Note: the PDK is modified. The flow below ran on IHP SG13G2 with a modified .lib file, in which the cells' delays, pin capacitances and power were randomly rescaled. The results are therefore not those of the original IHP SG13G2. The other PDK files (.lef, .gds, wire RC) are unchanged.

$ cat src/rtl/mux_pkg.sv
// mux_pkg: mode encodings and index-width helper shared by the channel mux
package mux_pkg;

    localparam logic MODE_SEL = 1'b0;
    localparam logic MODE_RR  = 1'b1;

    function automatic int clog2(input int n);
        int r;
        r = 1;
        while ((1 << r) < n) r++;
        return r;
    endfunction

endpackage

$ cat src/rtl/rr_arbiter.sv
// rr_arbiter: rotating-priority search starting at ptr, wrapping at NUM_INPUTS
module rr_arbiter
    import mux_pkg::*;
#(
    parameter int  NUM_INPUTS = 4,
    localparam int SEL_W      = clog2(NUM_INPUTS)
) (
    input  logic [NUM_INPUTS-1:0] req,
    input  logic [SEL_W-1:0]      ptr,
    output logic [SEL_W-1:0]      grant,
    output logic                  grant_valid
);

    logic [SEL_W:0] idx;

    always_comb begin
        grant       = '0;
        grant_valid = 1'b0;
        idx         = '0;
        // offsets walked high to low so the requester nearest ptr wins last
        for (int k = NUM_INPUTS - 1; k >= 0; k--) begin
            idx = {1'b0, ptr} + (SEL_W + 1)'(k);
            if (idx >= (SEL_W + 1)'(NUM_INPUTS))
                idx = idx - (SEL_W + 1)'(NUM_INPUTS);
            if (req[idx[SEL_W-1:0]]) begin
                grant       = idx[SEL_W-1:0];
                grant_valid = 1'b1;
            end
        end
    end

endmodule

$ cat src/rtl/mux_rr_arb.sv
// mux_rr_arb: N-channel mux with fixed-select or round-robin grant into one output register
module mux_rr_arb
    import mux_pkg::*;
#(
    parameter int  NUM_INPUTS   = 4,
    parameter int  OPERAND_SIZE = 8,
    localparam int SEL_W        = clog2(NUM_INPUTS)
) (
    input  logic                               clk,
    input  logic                               rst_n,
    input  logic [NUM_INPUTS*OPERAND_SIZE-1:0] in_data,
    input  logic [NUM_INPUTS-1:0]              in_valid,
    output logic [NUM_INPUTS-1:0]              in_ready,
    input  logic                               mode,
    input  logic [SEL_W-1:0]                   sel,
    output logic [OPERAND_SIZE-1:0]            out_data,
    output logic                               out_valid,
    input  logic                               out_ready,
    output logic [SEL_W-1:0]                   out_src
);

    logic [SEL_W-1:0]      ptr;
    logic [SEL_W-1:0]      ptr_next;
    logic [SEL_W-1:0]      rr_grant;
    logic [SEL_W-1:0]      grant;
    logic                  rr_valid;
    logic                  grant_valid;
    logic                  load;
    logic                  xfer;
    logic [2**SEL_W-1:0]   valid_pad;

    rr_arbiter #(.NUM_INPUTS(NUM_INPUTS)) u_arb (
        .req         (in_valid),
        .ptr         (ptr),
        .grant       (rr_grant),
        .grant_valid (rr_valid)
    );

    // zero-padding makes sel values at or beyond NUM_INPUTS read as not valid
    assign valid_pad   = (2**SEL_W)'(in_valid);
    assign load        = !out_valid || out_ready;
    assign grant       = (mode == MODE_RR) ? rr_grant : sel;
    assign grant_valid = (mode == MODE_RR) ? rr_valid : valid_pad[sel];
    assign xfer        = rst_n && load && grant_valid;
    assign in_ready    = xfer ? NUM_INPUTS'(1) << grant : '0;
    assign ptr_next    = (grant == SEL_W'(NUM_INPUTS - 1)) ? '0 : grant + 1'b1;

    always_ff @(posedge clk or negedge rst_n) begin
        if (!rst_n) begin
            out_data  <= '0;
            out_src   <= '0;
            out_valid <= 1'b0;
            ptr       <= '0;
        end else if (xfer) begin
            out_data  <= in_data[grant*OPERAND_SIZE +: OPERAND_SIZE];
            out_src   <= grant;
            out_valid <= 1'b1;
            if (mode == MODE_RR)
                ptr <= ptr_next;
        end else if (load) begin
            out_valid <= 1'b0;
        end
    end

endmodule

$ cat config.mk
export PLATFORM = ihp-sg13g2
export DESIGN_NAME = mux_rr_arb
export DESIGN_NICKNAME = d
export VERILOG_FILES = /design/src/rtl/mux_pkg.sv /design/src/rtl/rr_arbiter.sv /design/src/rtl/mux_rr_arb.sv
export SDC_FILE = /design/constraint.sdc
export NUM_CORES = 1
export LEC_CHECK = 0
export BUFFER_PORTS_ARGS = -buffer_cell sg13g2_buf_4
export CAP_MARGIN = 20
export CORE_ASPECT_RATIO = 1.25
export CORE_MARGIN = 20
export CORE_UTILIZATION = 30
export DETAILED_ROUTE_END_ITERATION = 7
export LIB_FILES = /design/modified/sg13g2_stdcell_typ_1p20V_25C.lib
export REMOVE_ABC_BUFFERS = 1
export SLEW_MARGIN = 20
export SYNTH_ARGS = -nofsm -noshare
export SYNTH_HDL_FRONTEND = slang
export SYNTH_SLANG_ARGS = --single-unit
$ cat constraint.sdc
create_clock -name clk -period 1.7 [get_ports clk]
set_input_delay 0.085 -clock clk [delete_from_list [all_inputs] [get_ports clk]]
set_output_delay 0.085 -clock clk [all_outputs]
set_load 0.01 [all_outputs]
$ cat ihp-sg13g2_excerpts/config.mk
# Excerpt of ihp-sg13g2/config.mk
# A value set with ?= is a default, which the design's own settings replace.
export DONT_USE_CELLS += \
sg13g2_lgcp_1 \
sg13g2_sighold \
sg13g2_slgcp_1 \
sg13g2_dfrbp_2
export IO_PLACER_V ?= Metal2
export IO_PLACER_H ?= Metal3
export MIN_ROUTING_LAYER    ?= Metal2
export MAX_ROUTING_LAYER    ?= Metal5
$ cat ihp-sg13g2_excerpts/tech.lef
# Excerpt of ihp-sg13g2/lef/sg13g2_tech.lef
LAYER Metal2
  TYPE ROUTING ;
  DIRECTION VERTICAL ;
  PITCH 0.48 ;
  WIDTH 0.20 ;
END Metal2
LAYER Metal3
  TYPE ROUTING ;
  DIRECTION HORIZONTAL ;
  PITCH 0.42 ;
  WIDTH 0.20 ;
END Metal3
LAYER Metal4
  TYPE ROUTING ;
  DIRECTION VERTICAL ;
  PITCH 0.48 ;
  WIDTH 0.20 ;
END Metal4
LAYER Metal5
  TYPE ROUTING ;
  DIRECTION HORIZONTAL ;
  PITCH 0.42 ;
  WIDTH 0.20 ;
END Metal5
# Excerpt of ihp-sg13g2/lef/sg13g2_stdcell.lef
SITE CoreSite
  CLASS CORE ;
  SIZE 0.48 BY 3.78 ;
END CoreSite
$ cat ihp-sg13g2_excerpts/setRC.tcl
# Excerpt of ihp-sg13g2/setRC.tcl
# Resistance in kohm and capacitance in pF, per um of wire. Final timing uses extracted values instead.
set_layer_rc -layer Metal2 -resistance 2.53519E-03 -capacitance 1.69121E-04
set_layer_rc -layer Metal3 -resistance 1.54329E-03 -capacitance 1.82832E-04
set_layer_rc -layer Metal4 -resistance 6.31424E-04 -capacitance 1.66454E-04
set_layer_rc -layer Metal5 -resistance 6.84051E-04 -capacitance 8.57431E-05
set_wire_rc -signal -resistance 2.07259E-03 -capacitance 1.73072E-04
set_wire_rc -clock -resistance 2.48603E-03 -capacitance 1.44812E-04
$ cat ihp-sg13g2_excerpts/modified/cells.lib
/* modified .lib (not the original values) */
/* Excerpt of the modified library that the flow read. Cells: for some kinds of gate, the type with
   the most total area after synthesis of run 1. Some cells of the worst setup path after synthesis
   of run 1 are included. Delay tables are given for some arcs of that path, cut to the rows and
   columns near its slews and loads. Where several tables fit an arc's edges, the slowest sets its
   delay; tables that set no delay on this path are left out. Further tables are examples, with
   their first few index points only. Everything else is left out. */
/* /design/modified/sg13g2_stdcell_typ_1p20V_25C.lib (modified) */
library (sg13g2_stdcell_typ_1p20V_25C) {
  delay_model : table_lookup;
  capacitive_load_unit (1,pf);
  leakage_power_unit : "1pW";
  time_unit : "1ns";
  voltage_unit : "1V";
  nom_voltage : 1.2;
  power_lut_template (POWER_7x7ds1) {
    variable_1 : input_transition_time;
    variable_2 : total_output_net_capacitance;
  }
  lu_table_template (TIMING_DELAY_7x7ds1) {
    variable_1 : input_net_transition;
    variable_2 : total_output_net_capacitance;
  }
  power_lut_template (passive_POWER_7x1ds1) {
    variable_1 : input_transition_time;
  }
  cell (sg13g2_a221oi_1) {
    area : 14.5152;
    cell_leakage_power : 241.52;
    pin (Y) {
      direction : "output";
      function : "!((A1*A2)+(B1*B2)+C1)";
      timing () {
        related_pin : "A1";
        timing_sense : negative_unate;
        timing_type : combinational;
        cell_rise (TIMING_DELAY_7x7ds1) {
          index_1 ("0.0186, 0.0966, 0.174");
          index_2 ("0.001, 0.0234, 0.039");
          values ( \
            "0.0662098, 0.190557, 0.275851", \
            "0.0837849, 0.209436, 0.294942", \
            "0.0959828, 0.223667, 0.309355" \
          );
        }
      }
    }
    pin (A1) {
      direction : "input";
      capacitance : 0.00290722;
    }
    pin (A2) {
      direction : "input";
      capacitance : 0.00294242;
    }
    pin (B1) {
      direction : "input";
      capacitance : 0.00286604;
    }
    pin (B2) {
      direction : "input";
      capacitance : 0.00296018;
    }
    pin (C1) {
      direction : "input";
      capacitance : 0.00279878;
    }
  }
  cell (sg13g2_and2_1) {
    area : 9.072;
    cell_leakage_power : 159.628;
    pin (X) {
      direction : "output";
      function : "(A*B)";
      timing () {
        related_pin : "A";
        timing_sense : positive_unate;
        timing_type : combinational;
        cell_rise (TIMING_DELAY_7x7ds1) {
          index_1 ("0.0186, 0.0966, 0.174");
          index_2 ("0.001, 0.0234");
          values ( \
            "0.0709383, 0.144538", \
            "0.105381, 0.180022", \
            "0.127984, 0.203509" \
          );
        }
      }
    }
    pin (A) {
      direction : "input";
      capacitance : 0.00320363;
    }
    pin (B) {
      direction : "input";
      capacitance : 0.00319551;
    }
  }
  cell (sg13g2_buf_16) {
    area : 45.36;
    cell_leakage_power : 1357.68;
    pin (X) {
      direction : "output";
      function : "A";
      timing () {
        related_pin : "A";
        timing_sense : positive_unate;
        timing_type : combinational;
        cell_rise (TIMING_DELAY_7x7ds1) {
          index_1 ("0.0186, 0.0966");
          index_2 ("0.001, 0.3744");
          values ( \
            "0.0347012, 0.080564", \
            "0.0580382, 0.104641" \
          );
        }
      }
    }
    pin (A) {
      direction : "input";
      capacitance : 0.0208009;
    }
  }
  cell (sg13g2_buf_4) {
    area : 14.5152;
    pin (X) {
      direction : "output";
      function : "A";
      timing () {
        related_pin : "A";
        timing_sense : positive_unate;
        timing_type : combinational;
        cell_rise (TIMING_DELAY_7x7ds1) {
          index_1 ("0.0186, 0.0966");
          index_2 ("0.001, 0.0936, 0.156");
          values ( \
            "0.0439349, 0.0908126, 0.118106", \
            "0.0697884, 0.117399, 0.144551" \
          );
        }
      }
    }
    pin (A) {
      direction : "input";
      capacitance : 0.00451662;
    }
  }
  cell (sg13g2_dfrbpq_1) {
    area : 48.9888;
    cell_leakage_power : 1026.14;
    pin (Q) {
      direction : "output";
      function : "IQ";
      timing () {
        related_pin : "CLK";
        timing_sense : non_unate;
        timing_type : rising_edge;
        cell_rise (TIMING_DELAY_7x7ds1) {
          index_1 ("0.0186, 0.0966");
          index_2 ("0.0234, 0.039");
          values ( \
            "0.232634, 0.278116", \
            "0.272687, 0.318291" \
          );
        }
      }
    }
    pin (CLK) {
      direction : "input";
      capacitance : 0.00243732;
      internal_power () {
        rise_power (passive_POWER_7x1ds1) {
          index_1 ("0.0186, 0.0966");
          values ( \
            "0.0102735, 0.00991427" \
          );
        }
      }
    }
    pin (D) {
      direction : "input";
      capacitance : 0.00124927;
    }
    pin (RESET_B) {
      direction : "input";
      capacitance : 0.00447626;
    }
    ff (IQ,IQN) {
      clear : "RESET_B'";
      clocked_on : "CLK";
      next_state : "D";
    }
  }
  cell (sg13g2_inv_1) {
    area : 5.4432;
    cell_leakage_power : 58.593;
    pin (Y) {
      direction : "output";
      function : "!(A)";
      timing () {
        related_pin : "A";
        timing_sense : negative_unate;
        timing_type : combinational;
        cell_rise (TIMING_DELAY_7x7ds1) {
          index_1 ("0.0186, 0.0966, 0.174");
          index_2 ("0.001, 0.0234, 0.039");
          values ( \
            "0.0207703, 0.0857459, 0.129418", \
            "0.0402317, 0.128653, 0.174065", \
            "0.0499539, 0.16264, 0.213349" \
          );
        }
      }
    }
    pin (A) {
      direction : "input";
      capacitance : 0.00263805;
    }
  }
  cell (sg13g2_mux2_1) {
    area : 18.144;
    cell_leakage_power : 325.167;
    pin (X) {
      direction : "output";
      function : "(!S*A0)+(S*A1)";
      timing () {
        related_pin : "S";
        timing_sense : negative_unate;
        timing_type : combinational;
        when : "(A0 * !A1)";
        cell_fall (TIMING_DELAY_7x7ds1) {
          index_1 ("0.0186, 0.0966, 0.174");
          index_2 ("0.001, 0.0234, 0.039");
          values ( \
            "0.153854, 0.227199, 0.2673", \
            "0.190911, 0.264177, 0.304413", \
            "0.214525, 0.28766, 0.328062" \
          );
        }
      }
      internal_power () {
        related_pin : "S";
        rise_power (POWER_7x7ds1) {
          index_1 ("0.0186, 0.0966, 0.174");
          index_2 ("0.001, 0.0234, 0.039");
          values ( \
            "0.00735218, 0.00766047, 0.00768274", \
            "0.0072782, 0.00757085, 0.00761816", \
            "0.00725293, 0.00748823, 0.00753813" \
          );
        }
      }
    }
    pin (A0) {
      direction : "input";
      capacitance : 0.00250249;
    }
    pin (A1) {
      direction : "input";
      capacitance : 0.00259615;
    }
    pin (S) {
      direction : "input";
      capacitance : 0.00454528;
    }
  }
  cell (sg13g2_nand2b_1) {
    area : 9.072;
    cell_leakage_power : 252.091;
    pin (Y) {
      direction : "output";
      function : "!(!A_N*B)";
      timing () {
        related_pin : "A_N";
        timing_sense : positive_unate;
        timing_type : combinational;
        cell_rise (TIMING_DELAY_7x7ds1) {
          index_1 ("0.0186, 0.0966");
          index_2 ("0.001, 0.0234");
          values ( \
            "0.0369838, 0.0834697", \
            "0.0606632, 0.107554" \
          );
        }
      }
    }
    pin (A_N) {
      direction : "input";
      capacitance : 0.00286999;
    }
    pin (B) {
      direction : "input";
      capacitance : 0.00387247;
    }
  }
  cell (sg13g2_nor2b_1) {
    area : 9.072;
    cell_leakage_power : 246.188;
    pin (Y) {
      direction : "output";
      function : "!(A+!B_N)";
      timing () {
        related_pin : "A";
        timing_sense : negative_unate;
        timing_type : combinational;
        cell_rise (TIMING_DELAY_7x7ds1) {
          index_1 ("0.0186, 0.0966, 0.174");
          index_2 ("0.001, 0.0234");
          values ( \
            "0.032143, 0.15296", \
            "0.0530112, 0.185058", \
            "0.0642608, 0.21549" \
          );
        }
      }
    }
    pin (A) {
      direction : "input";
      capacitance : 0.00289425;
    }
    pin (B_N) {
      direction : "input";
      capacitance : 0.00224327;
    }
  }
  cell (sg13g2_o21ai_1) {
    area : 9.072;
    cell_leakage_power : 214.022;
    pin (Y) {
      direction : "output";
      function : "!((A1+A2)*B1)";
      timing () {
        related_pin : "B1";
        timing_sense : negative_unate;
        timing_type : combinational;
        when : "(!A1 * A2)";
        cell_fall (TIMING_DELAY_7x7ds1) {
          index_1 ("0.0186, 0.0966");
          index_2 ("0.001, 0.0234, 0.039");
          values ( \
            "0.0225941, 0.0928115, 0.140367", \
            "0.0379758, 0.12203, 0.170301" \
          );
        }
      }
      internal_power () {
        related_pin : "B1";
        rise_power (POWER_7x7ds1) {
          index_1 ("0.0186, 0.0966");
          index_2 ("0.001, 0.0234");
          values ( \
            "0.00134639, 0.00175468", \
            "0.00122446, 0.00156704" \
          );
        }
      }
    }
    pin (A1) {
      direction : "input";
      capacitance : 0.00441673;
    }
    pin (A2) {
      direction : "input";
      capacitance : 0.00437619;
    }
    pin (B1) {
      direction : "input";
      capacitance : 0.00420462;
    }
  }
  cell (sg13g2_or2_1) {
    area : 9.072;
    cell_leakage_power : 137.874;
    pin (X) {
      direction : "output";
      function : "(A+B)";
      timing () {
        related_pin : "A";
        timing_sense : positive_unate;
        timing_type : combinational;
        cell_rise (TIMING_DELAY_7x7ds1) {
          index_1 ("0.0186, 0.0966");
          index_2 ("0.001, 0.0234, 0.039");
          values ( \
            "0.059185, 0.128458, 0.174063", \
            "0.0982069, 0.168029, 0.21369" \
          );
        }
      }
    }
    pin (A) {
      direction : "input";
      capacitance : 0.00316;
    }
    pin (B) {
      direction : "input";
      capacitance : 0.00294031;
    }
  }
  cell (sg13g2_xor2_1) {
    area : 14.5152;
    cell_leakage_power : 221.78;
    pin (X) {
      direction : "output";
      function : "(A^B)";
      timing () {
        related_pin : "A";
        timing_sense : non_unate;
        timing_type : combinational;
        cell_rise (TIMING_DELAY_7x7ds1) {
          index_1 ("0.0186, 0.0966");
          index_2 ("0.001, 0.0234");
          values ( \
            "0.0587262, 0.190667", \
            "0.0873396, 0.223767" \
          );
        }
      }
    }
    pin (A) {
      direction : "input";
      capacitance : 0.00649216;
    }
    pin (B) {
      direction : "input";
      capacitance : 0.00580324;
    }
  }
}
# results with the modified .lib
* Use of the excerpt's cells after synthesis of run 1
** Cells by type
- dfrbpq_1 :: number 13, total area 636.9 µm²
- mux2_1 :: number 16, total area 290.3 µm²
- o21ai_1 :: number 14, total area 127.0 µm²
- nand2b_1 :: number 8, total area 72.6 µm²
- nor2b_1 :: number 7, total area 63.5 µm²
- buf_16 :: number 1, total area 45.4 µm²
- a221oi_1 :: number 3, total area 43.5 µm²
- or2_1 :: number 4, total area 36.3 µm²
- inv_1 :: number 6, total area 32.7 µm²
- and2_1 :: number 3, total area 27.2 µm²
- buf_4 :: number 1, total area 14.5 µm²
- xor2_1 :: number 1, total area 14.5 µm²
- other types (12) :: number 38, total area 518.8 µm²
- all cells :: number 115, total area 1923.1 µm²

* Worst setup path after synthesis of run 1, arc by arc
OpenSTA, ideal clock, no wires.
** Start of the path
- Kind :: register -> register
- Clock arrival at the launching flip-flop :: 0.0000 ns
** Arc by arc
- dfrbpq_1 :: pins CLK->Q, edge in and out rise->rise, input transition 0.0000 ns, fanout 8, output load 0.0275 pF, cell delay 0.2350 ns, arrival at the output 0.2350 ns
- mux2_1 :: pins A1->X, edge in and out rise->rise, input transition 0.1254 ns, fanout 1, output load 0.0043 pF, cell delay 0.1402 ns, arrival at the output 0.3752 ns
- o21ai_1 :: pins B1->Y, edge in and out rise->fall, input transition 0.0456 ns, fanout 4, output load 0.0135 pF, cell delay 0.0697 ns, arrival at the output 0.4449 ns
- o21ai_1 :: pins B1->Y, edge in and out fall->rise, input transition 0.0730 ns, fanout 1, output load 0.0047 pF, cell delay 0.0429 ns, arrival at the output 0.4878 ns
- buf_4 :: pins A->X, edge in and out rise->rise, input transition 0.0635 ns, fanout 10, output load 0.0624 pF, cell delay 0.0902 ns, arrival at the output 0.5779 ns
- buf_16 :: pins A->X, edge in and out rise->rise, input transition 0.0485 ns, fanout 10, output load 0.0335 pF, cell delay 0.0477 ns, arrival at the output 0.6256 ns
- mux2_1 :: pins S->X, edge in and out rise->fall, input transition 0.0147 ns, fanout 1, output load 0.0026 pF, cell delay 0.1571 ns, arrival at the output 0.7827 ns
- mux2_1 :: pins A1->X, edge in and out fall->fall, input transition 0.0372 ns, fanout 1, output load 0.0026 pF, cell delay 0.1218 ns, arrival at the output 0.9045 ns
- mux2_1 :: pins A1->X, edge in and out fall->fall, input transition 0.0382 ns, fanout 1, output load 0.0013 pF, cell delay 0.1174 ns, arrival at the output 1.0220 ns
** At the end point
- Arrival time :: 1.0220 ns
- Required time :: 1.5710 ns
- Slack :: 0.5490 ns

# results with the modified .lib
==> results of run 1 <==
-- worst min-delay path by stage --
stage	from	end	slack (ps)	cells past startpoint
final	out_ready	out_valid	100	2
after global routing	out_ready	out_valid	100	2
after floorplan	out_ready	out_valid	160	1
after global placement	out_ready	out_valid	210	2
after CTS	out_ready	out_valid	100	2
after detailed placement	out_ready	out_valid	210	2
-- report_power, final --
group          switching [W]  internal, W
clock network      0.0000603    0.0000635
registers          0.0000603     0.000537
logic               0.000234     0.000332
total               0.000355     0.000932
-- logic make-up after synthesis --
kind of cell,count (synthesis),synth area share (%)
compound gates,27,14.52
simple gates,36,16.32
xor+xnor,1,0.7548
mux,27,28.40
flops,13,33.12
buf+inv,11,6.887
-- layer usage --
| metal | share of wire [%] | track usage [%] |
|---|---|---|
| Metal5 | 0 | 0 |
| Metal4 | 0.083 | 0 |
| Metal3 | 50 | 7.871 |
| Metal2 | 50 | 10.72 |
-- registers in the layout (all words and copies together) (netlist names) --
signal,flops
out_data,8
ptr,2
out_valid,1
out_src,2
-- metrics by stage --
| stage | hold slack (ps) | total power [W] |
|---|---|---|
| 6_report | 98.89 | 0.001288 |
| 5_1_grt | 101.8 | 0.001366 |
| 4_1_cts | 98.98 | 0.001305 |
| 3_5_place_dp | 209.5 | 0.001178 |
| 3_3_place_gp | 206.0 | 0.001159 |
| 2_1_floorplan | 155.1 | 0.0009008 |
-- synthesized netlist by cell type (2+ instances only) --
master,count
mux2_1,16
o21ai_1,14
dfrbpq_1,13
mux2_2,9
nand2b_1,8
nor2b_1,7
inv_1,6
nor2_1,6
nand2_1,5
a22oi_1,4
or2_1,4
a21o_1,3
a21oi_1,3
a221oi_1,3
and2_1,3
mux4_1,2
or2_2,2
-- placed cells by master, fill, tap and decap left out --
master,instances
o21ai_1,14
buf_1,8
dfrbpq_1,13
nor2b_1,7
nand2_1,5
nand2b_1,8
or2_1,4
a22oi_1,4
inv_1,7
or2_2,2
mux2_2,9
buf_2,1
nand3b_1,1
a221oi_1,3
xor2_1,1
buf_4,59
a21oi_1,3
nor2_1,6
and2_1,3
mux2_1,16
a21o_1,3
mux4_1,2
-- worst reg2reg max path: stages, from the launching register on --
cell and delay [ps]:
dfrbpq_1 280, mux2_1 160, o21ai_1 90, o21ai_1 130
buf_1 160, mux2_2 230, mux2_1 130, mux2_1 120
-- cell type report --
class | instances | share of cell area, %
clock inverters | 1 | 0.1978
clock buffers | 3 | 1.582
repair buffers | 65 | 31.97
flip-flops and latches | 13 | 23.14
inverters | 6 | 1.187
multi-input cells | 91 | 41.92
==> flow_summary.ini, run 1 <==
[yosys]
synth_seq_cells = 13
syn-cell-area_um2 = 1923
yosys_warnings = 1
syn_area_per_cell_um2 = 16.72
synth-main-ff-cell = dfrbpq_1
syn_inst = 115
synth_cell_types = 24
synth_largest_area_cell = dfrbpq_1
seq_area_frac_synth_pct = 33.12
synthTopCellsByArea = dfrbpq_1, mux2_1, mux2_2
synth_top_area_share_pct = 33.12

[layout]
n_fill_cell = 377
seq_area_um2 = 636.9
design_area_um2 = 2752
multiInputGateArea_um2 = 1154
antennaDiodeCount = 0
finalNonFillerCells = 179
area_growth_pct = 43.11
fin_util_pct = 46.59
drive_above_1_share_pct = 39.66
nNetsFinal = 222

[critical_path]
worst-endpoint-arrival_ps = 1400
r2r-end = out_data[2]
crit_type = reg -> reg
endpoint = out_data[2]
cp_max_fo = 8
r2r_start = ptr[1]
r2r_slack_ps = 280
crit_family = multiplexers
crit_buf_inv = 1
crit_start = ptr[1]
critPathSlowestCell = dfrbpq_1
path_depth = 7
crit_path_end_kind = flip-flop
slowest_delay_ps = 280
r2r_cells = 7
required_ps = 1680
start_kind = flip-flop
cp_common_cell = mux2_1
crit_chain = mux2_1 > o21ai_1 > o21ai_1 > buf_1 > mux2_2 > mux2_1 > mux2_1

[floorplan]
initial_core_util_pct = 32.56
die_h_um = 129.5
rows = 22
core_um2 = 5908
ios = 57
dieArea_um2 = 14460
die_w_um = 111.6
n_tap_cell = 0

[sta]
rsz0062_at_grt = false
finalWorstSetupSlack_ps = 280.1
min_period_over_period_pct = 83.52
setup-violations-final = 0
worst_pin_slew_ps = 265.4
timing.fmax_mhz = 704.3
fin_crit_ps = 1420
fin_worst_skew_ps = 0.9171
drv_fanout = 0
finalSetupTns_ps = 0
relSlewSlack_pct = 89.42
hold_viol_final = 0
slew_violations = 0

[clocking]
hold_buffers = 0
clock_path_buffers = 2
clock-sinks = 13
cts_buffers = 3
clk_pin_slew_ps = 30
root_buffer = buf_4
cts_resized = 0
cts_tree = built
cts_setup_buffers = 0
h-tree-depth = 1
clock_latency_ps = 100

[place]
place_ws_ps = 268.1
place.gp.congestion = 0.5662
place_area_um2 = 2703
io_buffer_count = 56
hpwl_um = 4217
place_inst = 175

[drt]
ant_nets = 0
wire_per_inst_um = 26.78
firstDrtPassIters = 3
vias = 985
wl_metal2_um = 2414
drc = 0
drtIter0Drc = 58
metal4_length_um = 4
dr_wl_metal3_um = 2375
via_per_inst = 5.503
drt_wl_total_um = 4794

[power_and_ir_drop]
power_leakage_nw = 222.1
vdd_ir_drop_max_mv = 2.450
cellPowerDensity_nw_per_um2 = 467.8

[global_route]
grt_pass1_vias = 1118
antenna_found_initial = 0
gr-total-overflow = 0
grtUsageTotal_pct = 4.553
grt_first_pass_wirelength_um = 7257
grt_max_degree = 9

[job]
cap_violations = 0

[status]
status = finished, final reports clean

[hold_path]
hp-class = in -> reg
No activity file was read; power rests on OpenSTA's default activity.
==> run 2, diff against run 1 <==
--- a/config.mk
+++ b/config.mk
@@ -5,6 +5,7 @@
 export SDC_FILE = /design/constraint.sdc
 export NUM_CORES = 1
 export LEC_CHECK = 0
+export ABC_AREA = 1
 export BUFFER_PORTS_ARGS = -buffer_cell sg13g2_buf_4
 export CAP_MARGIN = 20
 export CORE_ASPECT_RATIO = 1.25
==> constraint.sdc (replaced) <==
create_clock -name clk -period 1.5 [get_ports clk]
set_input_delay 0.075 -clock clk [delete_from_list [all_inputs] [get_ports clk]]
set_output_delay 0.075 -clock clk [all_outputs]
set_load 0.01 [all_outputs]
# results with the modified .lib
==> flow_summary.ini, run 2 <==
[yosys]
synth_comb_area_leader = simple AND/OR/NAND/NOR gates
synth_seq_cells = 13
syn_inst = 162
syn_area_per_cell_um2 = 11.96
yosysMostFrequentCell = nand2_1
synth_compound_area_share_pct = 18.54
synthSimpleGateAreaFrac_pct = 40.26
synth_top_area_share_pct = 32.87
synth_largest_area_cell = dfrbpq_1
seq_area_frac_synth_pct = 32.87
synth.area.mux_share_pct = 0
synth_cell_types = 21
synth-xor-area-share_pct = 0
synthTopCellsByArea = dfrbpq_1, nand2_1, a21oi_1
syn-cell-area_um2 = 1938
yosys_warnings = 1
netlist_top_cells_count = nand2_1, a21oi_1, nor2_1
synth-main-ff-cell = dfrbpq_1

[layout]
drive_above_1_share_pct = 33.77
antennaDiodeCount = 0
nNetsFinal = 271
largestRegisters = out_data x8, out_src x2, ptr x2
final_cell_mix = buf_4, nand2_1, a21oi_1
n_fill_cell = 429
layout_commonest_cell = buf_4
area_growth_pct = 45.41
largest_register_ffs = 8
finalNonFillerCells = 228
top_register = out_data

[power_and_ir_drop]
p_switching_w = 0.0006254
vdd_ir_drop_max_mv = 11.83
pwr-share-comb_pct = 50.2
swShare_pct = 37.80
p_int_w = 0.001029
power_frac_seq_pct = 40.8
power_leakage_nw = 234.7
cellPowerDensity_nw_per_um2 = 587.2
clock_power_share_pct = 9.0

[hold_path]
hp-class = in -> reg
hold_depth = 2

[place]
place_inst = 224
hpwl_um = 4600
io_buffer_count = 56
place.gp.congestion = 0.5559
place_ws_ps = 245.6

[clocking]
clock-sinks = 13
cts_buffers = 3
clk_pin_slew_ps = 30
cts_tree = built
clock_latency_ps = 110
root_buffer = buf_4
clock_path_buffers = 2
h-tree-depth = 1
cts_resized = 0
hold_buffers = 0
cts_setup_buffers = 0

[drt]
firstDrtPassIters = 4
ant_nets = 0
vias = 1225
drt_wl_total_um = 5428
drc = 0
wire_per_inst_um = 23.81
via_per_inst = 5.373
drtIter0Drc = 74

[floorplan]
rows = 23
core_um2 = 6218
ios = 57
dieArea_um2 = 14530
initial_core_util_pct = 31.16
n_tap_cell = 0
die_h_um = 129.9
die_w_um = 111.9

[sta]
whs_ps = 85.85
min_period_over_period_pct = 89.32
finalSetupTns_ps = 0
relSlewSlack_pct = 90.87
timing.fmax_mhz = 746.4
setup-violations-final = 0
worst_pin_slew_ps = 228.8
rsz0062_at_grt = false
fin_crit_ps = 1340
fin_worst_skew_ps = 0.6206
slew_violations = 0
hold_viol_final = 0
finalWorstSetupSlack_ps = 160.2
drv_fanout = 0

[critical_path]
crit_start = ptr[0]
r2r_slack_ps = 230
crit_buf_inv = 4
crit_family = simple AND/OR/NAND/NOR gates
r2r_start = ptr[0]
r2r-end = out_data[0]
crit_chain = nand2_1 > nand2_1 > nand2_1 > nand2_1 > a21oi_1 > inv_1 > nand2_1 > a21oi_1 > buf_1 > inv_1 > nor2_1 > buf_4
critPathSlowestCell = dfrbpq_1
worst-endpoint-arrival_ps = 1260
crit_type = reg -> out
cp_max_fo = 8
endpoint = in_ready[3]
start_kind = flip-flop
r2r_cells = 12
slowest_delay_ps = 320
crit_path_end_kind = output port
path_depth = 12
cp_common_cell = nand2_1
required_ps = 1420

[global_route]
gr-total-overflow = 0
grt_first_pass_wirelength_um = 8517
grtUsageTotal_pct = 5.390
grt_pass1_vias = 1270
antenna_found_initial = 0
grt_max_degree = 9

[job]
cap_violations = 0

[status]
status = finished, final reports clean
## run 2: worst min path at each step
stage,start,to,slack [ps]
detailed placement,out_ready,out_valid,200
floorplan,out_ready,out_valid,150
finish,out_ready,out_valid,90
global placement,out_ready,out_valid,200
global route,out_ready,out_valid,90
CTS,out_ready,out_valid,80
## run 2: cell type report
cell class	count	area, µm²	area share [%]
Clock buffer	3	43.55	1.545
Clock inverter	1	5.443	0.1932
Inverter	13	107.1	3.799
Multi-Input combinational cell	132	1139	40.44
Sequential cell	13	636.9	22.60
Timing Repair Buffer	66	885.4	31.42
## run 2: cell families (layout without fill, tap and decap cells)
group | after synthesis | count (layout)
DFF | 13 | 13
and+or+nand+nor | 95 | 95
AOI/OAI and AO/OA | 37 | 37
buffers and inverters | 17 | 83
## run 2: power by group through the flow
stage	clock network, W	logic [W]	registers (W)
CTS	0.000156	0.000840	0.000676
global placement	0	0.000833	0.000679
detailed placement	0	0.000837	0.000680
finish	0.000149	0.000830	0.000675
floorplan	0	0.000469	0.000686
global route	0.000166	0.000926	0.000689
## run 2: worst reg2reg max path: stages, from the launching register on
cell      delay [ps]
dfrbpq_1         320
nand2_1          100
nand2_1           50
nand2_1           40
nand2_1           30
a21oi_1           40
inv_1             40
nand2_1           50
a21oi_1          180
buf_1            130
nand3_1           60
nor2b_1           70
a21oi_1           50
## run 2: stage by stage
step	instance area (µm²)	total power (W)	utilization, %
2_1_floorplan	1883	0.001154	-
3_3_place_gp	2769	0.001512	44.53
3_5_place_dp	2769	0.001517	44.53
4_1_cts	2818	0.001672	45.32
5_1_grt	2818	0.001782	45.32
6_report	2818	0.001654	45.32
## run 2: layer usage
| layer | GRT usage (%) | vias up | routed length, µm |
|---|---|---|---|
| Metal1 | - | 676 | - |
| Metal2 | 14.29 | 523 | 2986 |
| Metal3 | 8.000 | 26 | 2294 |
| Metal4 | 0 | 0 | 147 |
| Metal5 | 0 | - | 0 |
==> run 3, diff against run 2 <==
--- a/config.mk
+++ b/config.mk
@@ -5,7 +5,6 @@
 export SDC_FILE = /design/constraint.sdc
 export NUM_CORES = 1
 export LEC_CHECK = 0
-export ABC_AREA = 1
 export BUFFER_PORTS_ARGS = -buffer_cell sg13g2_buf_4
 export CAP_MARGIN = 20
 export CORE_ASPECT_RATIO = 1.25
==> constraint.sdc (replaced) <==
create_clock -name clk -period 1.5 [get_ports clk]
set_input_delay 0 -clock clk [delete_from_list [all_inputs] [get_ports clk]]
set_output_delay 0 -clock clk [all_outputs]
set_load 0.01 [all_outputs]
# results with the modified .lib
==> flow_summary.ini, run 3 (same netlist as run 1, synthesis figures left out) <==
[global_route]
grt_pass1_vias = 1133
grt_first_pass_wirelength_um = 7588
grtUsagemetal4_pct = 0
use_metal3_pct = 8.196
antenna_found_initial = 0
metal2_usage_pct = 11.41
busiest_layer = Metal2
grt_max_degree = 9
gr-total-overflow = 0
grtUsageTotal_pct = 4.793

[place]
place_inst = 176
hpwl_um = 4323
io_buffer_count = 56
place.gp.congestion = 0.5655

[power_and_ir_drop]
clock_power_share_pct = 9.7
swShare_pct = 27.80
finalPower_w = 0.001470
cellPowerDensity_nw_per_um2 = 532.8
pwr-share-comb_pct = 45.2
p_switching_w = 0.0004088
p_int_w = 0.001061
vdd_ir_drop_max_mv = 3.756
power_leakage_nw = 224.9
power_frac_seq_pct = 45.1

[sta]
hold_viol_final = 0
whs_ps = 14.81
timing.fmax_mhz = 776.1
worst_pin_slew_ps = 199.8
drv_fanout = 0
relSlewSlack_pct = 92.03
slew_violations = 0
rsz0062_at_grt = false
setup-violations-final = 0
min_period_over_period_pct = 85.90
fin_crit_ps = 1288
fin_worst_skew_ps = 0.5250

[clocking]
clock_path_buffers = 2
root_buffer = buf_4
clock-sinks = 13
h-tree-depth = 1
cts_tree = built
cts_setup_buffers = 0
hold_buffers = 0
cts_resized = 0
clock_latency_ps = 100
cts_buffers = 3
clk_pin_slew_ps = 30

[layout]
drive_above_1_share_pct = 39.44
nNetsFinal = 223
largestRegisters = out_data x8, out_src x2, ptr x2
top_register = out_data
largest_register_ffs = 8
layout_commonest_cell = buf_4
antennaDiodeCount = 0
area_growth_pct = 43.49
finalNonFillerCells = 180
final_cell_mix = buf_4, mux2_1, o21ai_1

[drt]
via_per_inst = 5.517
firstDrtPassIters = 4
ant_nets = 0
vias = 993
wire_per_inst_um = 27.19
drtIter0Drc = 46
drc = 0
drt_wl_total_um = 4894

[hold_path]
min_from = out_ready
hold_depth = 2
hp-class = in -> reg
min_to = out_valid

[critical_path]
cp_max_fo = 7
worst-endpoint-arrival_ps = 1270
r2r_slack_ps = 210
r2r_start = ptr[1]
start_kind = flip-flop
r2r_cells = 8
crit_type = reg -> reg
r2r-end = out_data[4]
required_ps = 1480
crit_path_end_kind = flip-flop

[floorplan]
dieArea_um2 = 14460
die_w_um = 111.6
die_h_um = 129.5
initial_core_util_pct = 32.56
ios = 57
n_tap_cell = 0
rows = 22
core_um2 = 5908

[status]
status = finished, final reports clean

[job]
cap_violations = 0
[run 3: cell types whose count changed in the layout (fill, tap and decap cells not counted), moves of 8 or more]
| cell | previous run | this run |
|---|---|---|
| a21oi_1 | 25 | 3 |
| mux2_1 | 0 | 16 |
| mux2_2 | 0 | 9 |
| nand2_1 | 41 | 5 |
| nand2b_1 | 0 | 8 |
| nand3_1 | 16 | 0 |
| nor2_1 | 17 | 6 |
[run 3: final cells by class]
class                   instances  area [µm²]
flip-flops and latches         13       636.9
clock inverters                 1       5.443
multi-input cells              91        1154
clock buffers                   3       43.55
inverters                       6       32.66
fillers                       364        3148
repair buffers                 66       887.2
[run 3: layer usage]
| layer | wire, µm | share of wire [%] |
|---|---|---|
| Metal2 | 2426 | 50 |
| Metal3 | 2427 | 50 |
| Metal4 | 40 | 0.82 |
| Metal5 | 0 | 0 |
[run 3: critical path, cell delays in order, from the launching register on]
cell      delay [ps]
dfrbpq_1         180
buf_1             80
inv_1             40
a22oi_1           50
o21ai_1          180
buf_1            140
mux2_2           220
mux2_1           130
mux2_1           130
[run 3: worst max-delay path by stage]
stage,from,endpoint,slack [ps],depth (start not counted)
finish,ptr[1],out_data[4],210,8
global route,ptr[1],out_data[4],130,8
CTS,ptr[1],out_data[4],190,8
detailed placement,ptr[1],out_data[4],200,8
global placement,ptr[1],out_data[7],290,7
floorplan,ptr[0],out_data[0],-6,6
[run 3: power groups by stage]
stage               sequential [W]  clock [W]  combinational, W
global route              0.000676   0.000158          0.000725
finish                    0.000663   0.000143          0.000665
CTS                       0.000666   0.000151          0.000673
floorplan                 0.000694          0          0.000327
global placement          0.000663          0          0.000658
detailed placement        0.000669          0          0.000671
[run 3: through the flow]
stage	setup WS (ps)	TNS, ps	util (%)	cell area (µm²)
final	211.5	0	46.71	2760
after detailed placement	201.4	0	45.88	2711
after global placement	287.3	0	45.88	2711
after global routing	127.7	0	46.71	2760
after CTS	194.9	0	46.71	2760
after floorplan	-6.466	-32.24	-	1823
